[src/rtl/lcd_pkg.sv]
// Shared definitions for the LCD timing generator.
//   - Default panel timing (480x272 class panel, porches/syncs in pixel clocks / lines).
//   - Scan FSM state encoding.
package lcd_pkg;

  localparam int unsigned LCD_H_ACTIVE = 480;
  localparam int unsigned LCD_H_FRONT  = 8;
  localparam int unsigned LCD_H_SYNC   = 4;
  localparam int unsigned LCD_H_BACK   = 43;

  localparam int unsigned LCD_V_ACTIVE = 272;
  localparam int unsigned LCD_V_FRONT  = 8;
  localparam int unsigned LCD_V_SYNC   = 4;
  localparam int unsigned LCD_V_BACK   = 12;

  localparam int unsigned LCD_SETTLE_CYCLES = 1024;
  localparam int unsigned LCD_RGB_W         = 16;

  typedef enum logic [1:0] {
    StWaitLock = 2'd0,
    StSettle   = 2'd1,
    StRun      = 2'd2
  } lcd_state_e;

endpackage

[src/rtl/lcd_timing_if.sv]
// Pixel fetch bus and panel bus of the LCD timing generator.
//   fetch_valid/fetch_x/fetch_y : pixel request to the frame source
//   pixel_data                  : source reply, one cycle after fetch_valid
//   lcd_hsync/lcd_vsync/lcd_de/lcd_rgb : panel timing and pixel bus
// master = timing generator, slave = source/panel side.
interface lcd_timing_if
  import lcd_pkg::*;
#(
  parameter int unsigned H_ACTIVE = LCD_H_ACTIVE,
  parameter int unsigned V_ACTIVE = LCD_V_ACTIVE,
  parameter int unsigned RGB_W    = LCD_RGB_W
);
  localparam int unsigned XW = $clog2(H_ACTIVE);
  localparam int unsigned YW = $clog2(V_ACTIVE);

  logic             fetch_valid;
  logic [XW-1:0]    fetch_x;
  logic [YW-1:0]    fetch_y;
  logic [RGB_W-1:0] pixel_data;
  logic             lcd_hsync;
  logic             lcd_vsync;
  logic             lcd_de;
  logic [RGB_W-1:0] lcd_rgb;

  modport master (
    output fetch_valid, fetch_x, fetch_y,
    input  pixel_data,
    output lcd_hsync, lcd_vsync, lcd_de, lcd_rgb
  );

  modport slave (
    input  fetch_valid, fetch_x, fetch_y,
    output pixel_data,
    input  lcd_hsync, lcd_vsync, lcd_de, lcd_rgb
  );

endinterface

[src/rtl/lock_sync.sv]
// PLL lock synchronizer and settle counter.
//   clock, reset_n : pixel clock, async active-low reset
//   locked         : raw PLL lock (asynchronous)
//   lock_s         : locked after a 2-flop synchronizer
//   lock_ok        : lock_s has been high for SETTLE_CYCLES consecutive cycles
module lock_sync #(
  parameter int unsigned SETTLE_CYCLES = 1024
) (
  input  logic clock,
  input  logic reset_n,
  input  logic locked,
  output logic lock_s,
  output logic lock_ok
);
  localparam int unsigned CW = $clog2(SETTLE_CYCLES + 1);
  localparam logic [CW-1:0] CNT_MAX = CW'(SETTLE_CYCLES - 1);

  logic          meta_q, sync_q;
  logic [CW-1:0] cnt_q, cnt_d;

  // cnt_q = number of consecutive lock_s cycles seen before this one; any low sample clears it.
  always_comb begin
    cnt_d = '0;
    if (sync_q) begin
      cnt_d = (cnt_q == CNT_MAX) ? cnt_q : cnt_q + 1'b1;
    end
  end

  always_ff @(posedge clock or negedge reset_n) begin
    if (!reset_n) begin
      meta_q <= 1'b0;
      sync_q <= 1'b0;
      cnt_q  <= '0;
    end else begin
      meta_q <= locked;
      sync_q <= meta_q;
      cnt_q  <= cnt_d;
    end
  end

  assign lock_s  = sync_q;
  assign lock_ok = sync_q && (cnt_q == CNT_MAX);

endmodule

[src/rtl/lcd_timing.sv]
// LCD raster timing generator.
//   clock, reset_n : pixel clock, async active-low reset
//   locked         : PLL lock; scanning starts once it has been stable for SETTLE_CYCLES
//   bus            : fetch request / pixel reply and panel outputs (lcd_timing_if.master)
//   frame_start    : one-cycle pulse with the fetch of pixel (0,0)
//   running        : high while scanning
// Pipeline: counters -> fetch regs (stage 0) -> stage 1 (pixel_data arrives) -> panel regs.
module lcd_timing
  import lcd_pkg::*;
#(
  parameter int unsigned H_ACTIVE        = LCD_H_ACTIVE,
  parameter int unsigned H_FRONT         = LCD_H_FRONT,
  parameter int unsigned H_SYNC          = LCD_H_SYNC,
  parameter int unsigned H_BACK          = LCD_H_BACK,
  parameter int unsigned V_ACTIVE        = LCD_V_ACTIVE,
  parameter int unsigned V_FRONT         = LCD_V_FRONT,
  parameter int unsigned V_SYNC          = LCD_V_SYNC,
  parameter int unsigned V_BACK          = LCD_V_BACK,
  parameter bit          SYNC_ACTIVE_LOW = 1'b1,
  parameter int unsigned SETTLE_CYCLES   = LCD_SETTLE_CYCLES,
  parameter int unsigned RGB_W           = LCD_RGB_W
) (
  input  logic        clock,
  input  logic        reset_n,
  input  logic        locked,
  lcd_timing_if.master bus,
  output logic        frame_start,
  output logic        running
);
  localparam int unsigned H_TOTAL = H_ACTIVE + H_FRONT + H_SYNC + H_BACK;
  localparam int unsigned V_TOTAL = V_ACTIVE + V_FRONT + V_SYNC + V_BACK;
  localparam int unsigned HW      = $clog2(H_TOTAL);
  localparam int unsigned VW      = $clog2(V_TOTAL);
  localparam int unsigned XW      = $clog2(H_ACTIVE);
  localparam int unsigned YW      = $clog2(V_ACTIVE);
  localparam int unsigned HS_BEG  = H_ACTIVE + H_FRONT;
  localparam int unsigned VS_BEG  = V_ACTIVE + V_FRONT;

  lcd_state_e state_q, state_d;
  logic       lock_s, lock_ok;

  lock_sync #(
    .SETTLE_CYCLES(SETTLE_CYCLES)
  ) u_lock_sync (
    .clock  (clock),
    .reset_n(reset_n),
    .locked (locked),
    .lock_s (lock_s),
    .lock_ok(lock_ok)
  );

  always_comb begin
    state_d = state_q;
    unique case (state_q)
      StWaitLock: if (lock_s) state_d = StSettle;
      StSettle: begin
        if (!lock_s)      state_d = StWaitLock;
        else if (lock_ok) state_d = StRun;
      end
      StRun:      if (!lock_s) state_d = StWaitLock;
      default:    state_d = StWaitLock;
    endcase
  end

  // scan is low on the RUN entry cycle and on the exit cycle, so counters start at 0,0 and
  // every pipeline slot is flushed the moment RUN is left.
  logic in_run, scan;
  assign in_run = (state_q == StRun);
  assign scan   = in_run && (state_d == StRun);

  logic [HW-1:0] h_cnt_q, h_cnt_d;
  logic [VW-1:0] v_cnt_q, v_cnt_d;

  always_comb begin
    h_cnt_d = '0;
    v_cnt_d = '0;
    if (scan) begin
      h_cnt_d = h_cnt_q + 1'b1;
      v_cnt_d = v_cnt_q;
      if (h_cnt_q == HW'(H_TOTAL - 1)) begin
        h_cnt_d = '0;
        v_cnt_d = (v_cnt_q == VW'(V_TOTAL - 1)) ? '0 : v_cnt_q + 1'b1;
      end
    end
  end

  logic h_act, v_act, h_sync_win, v_sync_win;
  assign h_act      = h_cnt_q < HW'(H_ACTIVE);
  assign v_act      = v_cnt_q < VW'(V_ACTIVE);
  assign h_sync_win = (h_cnt_q >= HW'(HS_BEG)) && (h_cnt_q < HW'(HS_BEG + H_SYNC));
  assign v_sync_win = (v_cnt_q >= VW'(VS_BEG)) && (v_cnt_q < VW'(VS_BEG + V_SYNC));

  // Syncs are carried active-high internally and converted to panel polarity at the pins.
  logic             fetch_valid_q, frame_start_q;
  logic [XW-1:0]    fetch_x_q;
  logic [YW-1:0]    fetch_y_q;
  logic             hs0_q, vs0_q, de1_q, hs1_q, vs1_q, de2_q, hs2_q, vs2_q;
  logic [RGB_W-1:0] rgb_q;

  always_ff @(posedge clock or negedge reset_n) begin
    if (!reset_n) begin
      state_q       <= StWaitLock;
      h_cnt_q       <= '0;
      v_cnt_q       <= '0;
      fetch_valid_q <= 1'b0;
      frame_start_q <= 1'b0;
      fetch_x_q     <= '0;
      fetch_y_q     <= '0;
      hs0_q         <= 1'b0;
      vs0_q         <= 1'b0;
      de1_q         <= 1'b0;
      hs1_q         <= 1'b0;
      vs1_q         <= 1'b0;
      de2_q         <= 1'b0;
      hs2_q         <= 1'b0;
      vs2_q         <= 1'b0;
      rgb_q         <= '0;
    end else begin
      state_q       <= state_d;
      h_cnt_q       <= h_cnt_d;
      v_cnt_q       <= v_cnt_d;
      fetch_valid_q <= scan && h_act && v_act;
      frame_start_q <= scan && (h_cnt_q == '0) && (v_cnt_q == '0);
      fetch_x_q     <= scan ? h_cnt_q[XW-1:0] : '0;
      fetch_y_q     <= scan ? v_cnt_q[YW-1:0] : '0;
      hs0_q         <= scan && h_sync_win;
      vs0_q         <= scan && v_sync_win;
      de1_q         <= scan && fetch_valid_q;
      hs1_q         <= scan && hs0_q;
      vs1_q         <= scan && vs0_q;
      de2_q         <= scan && de1_q;
      hs2_q         <= scan && hs1_q;
      vs2_q         <= scan && vs1_q;
      // pixel_data belongs to the fetch now in stage 1.
      rgb_q         <= (scan && de1_q) ? bus.pixel_data : '0;
    end
  end

  assign bus.fetch_valid = fetch_valid_q;
  assign bus.fetch_x     = fetch_x_q;
  assign bus.fetch_y     = fetch_y_q;
  assign bus.lcd_de      = de2_q;
  assign bus.lcd_hsync   = hs2_q ^ SYNC_ACTIVE_LOW;
  assign bus.lcd_vsync   = vs2_q ^ SYNC_ACTIVE_LOW;
  assign bus.lcd_rgb     = rgb_q;
  assign frame_start     = frame_start_q;
  assign running         = in_run;

endmodule

[src/flat_wrapper.sv]
// flat-port wrapper written by rule: the top's interface ports become plain ports
module lcd_timing_flat import lcd_pkg::*;
#(
  parameter int unsigned H_ACTIVE        = LCD_H_ACTIVE,
  parameter int unsigned H_FRONT         = LCD_H_FRONT,
  parameter int unsigned H_SYNC          = LCD_H_SYNC,
  parameter int unsigned H_BACK          = LCD_H_BACK,
  parameter int unsigned V_ACTIVE        = LCD_V_ACTIVE,
  parameter int unsigned V_FRONT         = LCD_V_FRONT,
  parameter int unsigned V_SYNC          = LCD_V_SYNC,
  parameter int unsigned V_BACK          = LCD_V_BACK,
  parameter bit          SYNC_ACTIVE_LOW = 1'b1,
  parameter int unsigned SETTLE_CYCLES   = LCD_SETTLE_CYCLES,
  parameter int unsigned RGB_W           = LCD_RGB_W
)
  (clock, reset_n, locked, frame_start, running, bus_fetch_valid, bus_fetch_x, bus_fetch_y, bus_pixel_data, bus_lcd_hsync, bus_lcd_vsync, bus_lcd_de, bus_lcd_rgb);
  lcd_timing_if #(.H_ACTIVE(H_ACTIVE), .V_ACTIVE(V_ACTIVE), .RGB_W(RGB_W)) bus_i ();
  input  logic clock;
  input  logic reset_n;
  input  logic locked;
  output logic frame_start;
  output logic running;
  output wire logic [$bits(bus_i.fetch_valid)-1:0] bus_fetch_valid;
  output wire logic [$bits(bus_i.fetch_x)-1:0] bus_fetch_x;
  output wire logic [$bits(bus_i.fetch_y)-1:0] bus_fetch_y;
  input wire logic [$bits(bus_i.pixel_data)-1:0] bus_pixel_data;
  output wire logic [$bits(bus_i.lcd_hsync)-1:0] bus_lcd_hsync;
  output wire logic [$bits(bus_i.lcd_vsync)-1:0] bus_lcd_vsync;
  output wire logic [$bits(bus_i.lcd_de)-1:0] bus_lcd_de;
  output wire logic [$bits(bus_i.lcd_rgb)-1:0] bus_lcd_rgb;
  assign bus_fetch_valid = bus_i.fetch_valid;
  assign bus_fetch_x = bus_i.fetch_x;
  assign bus_fetch_y = bus_i.fetch_y;
  assign bus_i.pixel_data = bus_pixel_data;
  assign bus_lcd_hsync = bus_i.lcd_hsync;
  assign bus_lcd_vsync = bus_i.lcd_vsync;
  assign bus_lcd_de = bus_i.lcd_de;
  assign bus_lcd_rgb = bus_i.lcd_rgb;
  lcd_timing #(.H_ACTIVE(H_ACTIVE), .H_FRONT(H_FRONT), .H_SYNC(H_SYNC), .H_BACK(H_BACK), .V_ACTIVE(V_ACTIVE), .V_FRONT(V_FRONT), .V_SYNC(V_SYNC), .V_BACK(V_BACK), .SYNC_ACTIVE_LOW(SYNC_ACTIVE_LOW), .SETTLE_CYCLES(SETTLE_CYCLES), .RGB_W(RGB_W)) u_core (.clock(clock), .reset_n(reset_n), .locked(locked), .bus(bus_i), .frame_start(frame_start), .running(running));
endmodule
[config.mk]
export PLATFORM = ihp-sg13g2
export DESIGN_NAME = lcd_timing_flat
export DESIGN_NICKNAME = d
export VERILOG_FILES = /design/src/rtl/lcd_pkg.sv /design/src/rtl/lcd_timing_if.sv /design/src/rtl/lock_sync.sv /design/src/rtl/lcd_timing.sv /design/src/flat_wrapper.sv
export SDC_FILE = /design/constraint.sdc
export NUM_CORES = 1
export LEC_CHECK = 0
export ABC_AREA = 0
export BUFFER_PORTS_ARGS = -buffer_cell sg13g2_buf_2
export CAP_MARGIN = 20
export CORE_UTILIZATION = 49
export DETAILED_ROUTE_END_ITERATION = 10
export GPL_ROUTABILITY_DRIVEN = 0
export PLACE_DENSITY = 0.85
export SYNTH_ARGS = -nofsm -noshare
export SYNTH_HDL_FRONTEND = slang
export SYNTH_SLANG_ARGS = --single-unit
[constraint.sdc]
create_clock -name clock -period 1.08 [get_ports clock]
set_input_delay 0.162 -clock clock [delete_from_list [all_inputs] [get_ports clock]]
set_output_delay 0.162 -clock clock [all_outputs]
set_load 0.01 [all_outputs]
==> impl_metrics.json, run 1 <==
{
  "status": "finished with violations",
  "violations": "fanout limit",
  "period_needed_ps": 1030,
  "drive_above_1_share_pct": 24.4,
  "crit_type": "register to register",
  "place_area_mm2": 0.00651,
  "die-area_mm2": 0.0203,
  "critPathRequiredTime_ps": 1290,
  "die_h_um": 143,
  "slew_viol_final": 0,
  "ys_warn_count": 1,
  "drt_wl_total_um": 10100,
  "r2r_start": "u_core.h_cnt_q[2]",
  "clock_latency_ps": 330,
  "synth_area_mm2": 0.00568,
  "clock-sinks": 78,
  "antenna_found_initial": 0,
  "min_period_over_period_pct": 95.1,
  "antenna_left": 0,
  "area_growth_pct": 28.5,
  "netlist.area_leader.share_pct": 67.3,
  "cts_max_level": 4,
  "hold_viol_final": 0,
  "path_clk_slew_ps": 30,
  "leakagePower_uw": 0.304,
  "io_pins": 59,
  "worst-slew-pin-transition_ps": 212,
  "cts_tree": "built",
  "worst-path-max-fanout": 8,
  "grt_max_degree": 17,
  "grt_overflow_total": 0,
  "startpoint": "u_core.h_cnt_q[2]",
  "finClkSkew_ps": 1.49,
  "cp-start-kind": "register",
  "detail_route.vias_per_cell": 5.89,
  "synth.distinct_cells": 28,
  "hold_class": "primary input to asynchronous set/reset pin",
  "clk_path_buf_depth": 2,
  "holdWs_ps": 89.7,
  "nets": 428,
  "ys_top_cells_by_count": "dfrbpq_1, and2_1, nor2_1",
  "design_area_mm2": 0.00729,
  "post-place-ws_ps": 9.21,
  "first_iter_violations": 158,
  "syn_avg_cell_area_um2": 21.0,
  "grt_pass1_wl_um": 16000,
  "synth_cells": 270,
  "yosysTopAreaCell": "dfrbpq_1",
  "max_cap_viol_count": 0,
  "grt_pass1_vias": 2410,
  "drv_fanout": 1,
  "drc_errors": 0,
  "tns_ps": 0,
  "vias": 2408,
  "end_kind": "register",
  "yosys_register_bits": 78,
  "yosysSeqAreaShare_pct": 67.3,
  "start_util_pct": 50.1,
  "synth_area_leaders": "dfrbpq_1, and2_1, nor2_1",
  "firstDrtPassIters": 4,
  "rrSetupSlack_ps": 50,
  "track_usage_pct": 7.19,
  "arrival_ps": 1240,
  "peakVddDrop_mv": 8.48,
  "setup_viol": 0,
  "dp_hpwl_um": 7140,
  "rsz0062_at_grt": "yes",
  "ys.flop_type": "dfrbpq_1",
  "rows": 28,
  "n_antenna_cell": 0,
  "fp.dieW_um": 143,
  "syn_nets": 289,
  "setup_slack_ps": 52.4,
  "wl_per_cell_um": 24.7,
  "powerDensity_mw_per_mm2": 806,
  "n_tap_cell": 0,
  "root_buffer": "buf_4",
  "core-area_mm2": 0.0113,
  "cts_buffers": 17,
  "yosysMostFrequentCell": "dfrbpq_1",
  "io_buffers": 58,
  "max_freq_mhz": 973,
  "slew_headroom_pct": 91.5
}
==> cell families after synthesis <==
group	count (synthesis)	synth area share [%]
and+or+nand+nor	135	22.7
buffers and inverters	18	2.27
DFF	78	67.3
muxes	1	0.320
xor gates and xnor gates	12	3.07
AOI/OAI and AO/OA	26	4.32
==> path summary, 6_finish.rpt <==
| kind | depth (start not counted) | to |
|---|---|---|
| setup / recovery | 5 | u_core.v_cnt_q[2] |
| hold / removal | 1 | u_core.h_cnt_q[0] |
| setup reg to reg | 5 | u_core.v_cnt_q[2] |
| hold reg to reg | 0 | u_core.u_lock_sync.lock_s |
| max in group asynchronous | 3 | u_core.bus.lcd_rgb[11] |
| min in group clock | 0 | u_core.u_lock_sync.lock_s |
==> power breakdown <==
part           switching, uW  internal (uW)  total, uW
registers               4.24           3920       3920
clock network            697           1120       1820
logic                   63.8           72.0        136
total                    765           5110       5870
==> flip-flops by register name (all words and copies together) (netlist names), 2 cells and up <==
register	flops
u_core.bus.fetch_y	9
u_core.h_cnt_q	10
u_core.state_q	2
u_core.u_lock_sync.cnt_q	11
u_core.v_cnt_q	9
u_core.bus.lcd_rgb	16
u_core.bus.fetch_x	9
==> critical path: stages, from the launching register on <==
cell and delay [ps]:
dfrbpq_2 220, and4_1 210, nand3_1 110, buf_4 120, nor2_1 80, mux2_1 170
==> per-layer routing <==
metal,vias up,global-route usage [%],wire [um]
Metal1,1266,-,-
Metal2,1106,19.5,5820
Metal3,36,10.4,4150
Metal4,0,0,142
Metal5,-,0,0
==> layout by cell type, fill, tap and decap left out, types with 2 or more instances in the layout <==
cell type | Yosys | layout
nor4_1 | 7 | 5
nor2b_1 | 3 | 3
buf_8 | 0 | 17
nand2_1 | 14 | 14
a21o_1 | 2 | 2
and4_1 | 5 | 5
xor2_1 | 5 | 5
nand4_1 | 12 | 12
dfrbpq_2 | 0 | 3
nand3_1 | 10 | 10
and2_1 | 40 | 39
buf_4 | 1 | 3
nor4_2 | 1 | 3
dlygate4sd3_1 | 0 | 17
buf_2 | 3 | 71
nand2b_1 | 2 | 2
dfrbpq_1 | 78 | 75
nor2_1 | 19 | 18
inv_1 | 8 | 10
or2_1 | 2 | 2
o21ai_1 | 8 | 8
and3_1 | 5 | 5
nor3_1 | 7 | 6
xnor2_1 | 7 | 7
buf_1 | 6 | 39
a21oi_1 | 15 | 15
or3_1 | 6 | 6
==> repair_timing <==
action,CTS,global route
gates resized for setup,2,14
hold buffers,17,0
hold endpoints to repair,17,0
setup buffers,0,6
pin swaps,1,7
setup endpoints to repair,3,40
==> per-stage QoR <==
step | utilization (%) | power (uW) | std cells
3_3_place_gp | 57.4 | 4050 | 367
2_1_floorplan | - | 3980 | 270
5_1_grt | 64.3 | 6040 | 409
3_5_place_dp | 57.4 | 4050 | 367
4_1_cts | 63.5 | 5910 | 403
6_report | 64.3 | 5870 | 409
==> layout make-up <==
| class | count | area, um2 |
|---|---|---|
| repair buffers | 130 | 1260 |
| clock inverters | 2 | 10.9 |
| inverters | 8 | 43.5 |
| multi-input cells | 174 | 1760 |
| flip-flops and latches | 78 | 3830 |
| fillers | 528 | 4040 |
| clock buffers | 17 | 392 |
Power figures use the tool's default switching activity.
==> run 2: changes to the inputs <==
Settings changed: MAX_ROUTING_LAYER from default to Metal4.
==> impl_metrics.json, run 2 (synthesis gave the netlist of run 1 again) <==
{
  "path_cells": "and4_1 > nand3_1 > buf_4 > nor2_1 > mux2_1",
  "worst-slew-pin-transition_ps": 215,
  "core-area_mm2": 0.0113,
  "worst-path-max-fanout": 8,
  "crit_type": "register to register",
  "n_tap_cell": 0,
  "vias": 2384,
  "period_needed_ps": 1020,
  "cts_tree": "built",
  "final_common_cell": "dfrbpq_1",
  "multi_input_area_mm2": 0.00176,
  "path_clk_slew_ps": 30,
  "n_antenna_cell": 0,
  "drv_fanout": 1,
  "end_kind": "register",
  "max_freq_mhz": 977,
  "leakagePower_uw": 0.304,
  "largest_reg_flops": 16,
  "finClkSkew_ps": 1.59,
  "drive_above_1_share_pct": 24.5,
  "firstDrtPassIters": 4,
  "status": "finished with violations",
  "fp.dieW_um": 143,
  "first_iter_violations": 145,
  "violations": "fanout limit",
  "arrival_ps": 1240,
  "root_buffer": "buf_4",
  "antenna_left": 0,
  "start_util_pct": 50.1,
  "nFillCells": 529,
  "detail_route.vias_per_cell": 5.84,
  "clock_latency_ps": 330,
  "critPathRequiredTime_ps": 1290,
  "powerDensity_mw_per_mm2": 807,
  "rsz0062_at_grt": "yes",
  "min_period_over_period_pct": 94.8,
  "die_h_um": 143,
  "slew_headroom_pct": 91.4,
  "peakVddDrop_mv": 8.46,
  "area_growth_pct": 28.3,
  "track_usage_pct": 9.98,
  "drt_wl_total_um": 10200,
  "clock-sinks": 78,
  "rows": 28,
  "holdWs_ps": 89.7,
  "slowest_stage": "dfrbpq_2",
  "nets": 427,
  "io_pins": 59,
  "hold_viol_final": 0,
  "grt_pass1_wl_um": 16000,
  "cts_buffers": 17,
  "cp-start-kind": "register",
  "slew_viol_final": 0,
  "grt_max_degree": 17,
  "layout_common_cells": "dfrbpq_1, buf_2, and2_1",
  "antenna_found_initial": 0,
  "wl_per_cell_um": 24.9,
  "drc_errors": 0,
  "post-route-util_pct": 64.3,
  "grt_pass1_vias": 2426,
  "max_cap_viol_count": 0,
  "cts_max_level": 4,
  "dp_hpwl_um": 7140,
  "slowest_delay_ps": 220,
  "tns_ps": 0,
  "io_buffers": 58,
  "final-seq-area_mm2": 0.00383,
  "grt_overflow_total": 0,
  "setup_viol": 0,
  "die-area_mm2": 0.0203,
  "hold_class": "primary input to asynchronous set/reset pin",
  "clk_path_buf_depth": 2
}
## run 2: cell types whose count changed in the layout (fill, tap and decap cells not counted)
cell   previous run  this run
buf_1            39        38
## run 2: final timing paths
kind                                      startpoint                   endpoint  slack, ps  cells after the start
setup / recovery                   u_core.h_cnt_q[2]          u_core.v_cnt_q[2]         60                      5
hold / removal                               reset_n          u_core.h_cnt_q[0]         90                      1
setup reg to reg                   u_core.h_cnt_q[2]          u_core.v_cnt_q[2]         60                      5
hold reg to reg            u_core.u_lock_sync.meta_q  u_core.u_lock_sync.lock_s        190                      0
max in group asynchronous                    reset_n          u_core.v_cnt_q[6]        650                      3
min in group clock         u_core.u_lock_sync.meta_q  u_core.u_lock_sync.lock_s        190                      0
## run 2: power by group
group	switching, uW	internal (uW)
sequential	4.25	3920
clock	704	1120
combinational	63.8	72.0
## run 2: repair_timing
| item | 4_1_cts | 5_1_grt |
|---|---|---|
| endpoints found under the hold margin | 17 | 0 |
| endpoints found under the setup margin | 3 | 39 |
| hold buffers | 17 | 0 |
| setup buffers | 0 | 5 |
| pin swaps | 1 | 6 |
| resized for setup | 2 | 14 |
## run 2: area by class of cell
class	count	area share, %
flip-flops and latches	78	52.5
inverters	8	0.598
clock buffers	17	5.38
clock inverters	2	0.149
multi-input cells	174	24.2
repair buffers	129	17.2
## run 2: routing by layer
layer	global-route usage, %	part of all wire, %	wire length (um)
Metal2	19.4	59	5970
Metal5	-	0	0
Metal4	0	0.83	84
Metal3	10.4	40	4110
## run 2: worst max-delay path, delay by kind of cell (launching register included)
family,cells,cell delay [ps]
flops,1,220
mux,1,170
buf+inv,1,120
simple gates,3,400
## run 2: per-stage QoR
step           worst slack, ps  instance area [um2]  total power [uW]  std cells
2_1_floorplan             40.6                 5680              3980        270
3_3_place_gp              34.4                 6510              4050        367
3_5_place_dp              9.21                 6510              4050        367
4_1_cts                   2.23                 7190              5910        403
5_1_grt                  -17.0                 7280              6050        408
6_report                  56.6                 7280              5880        408
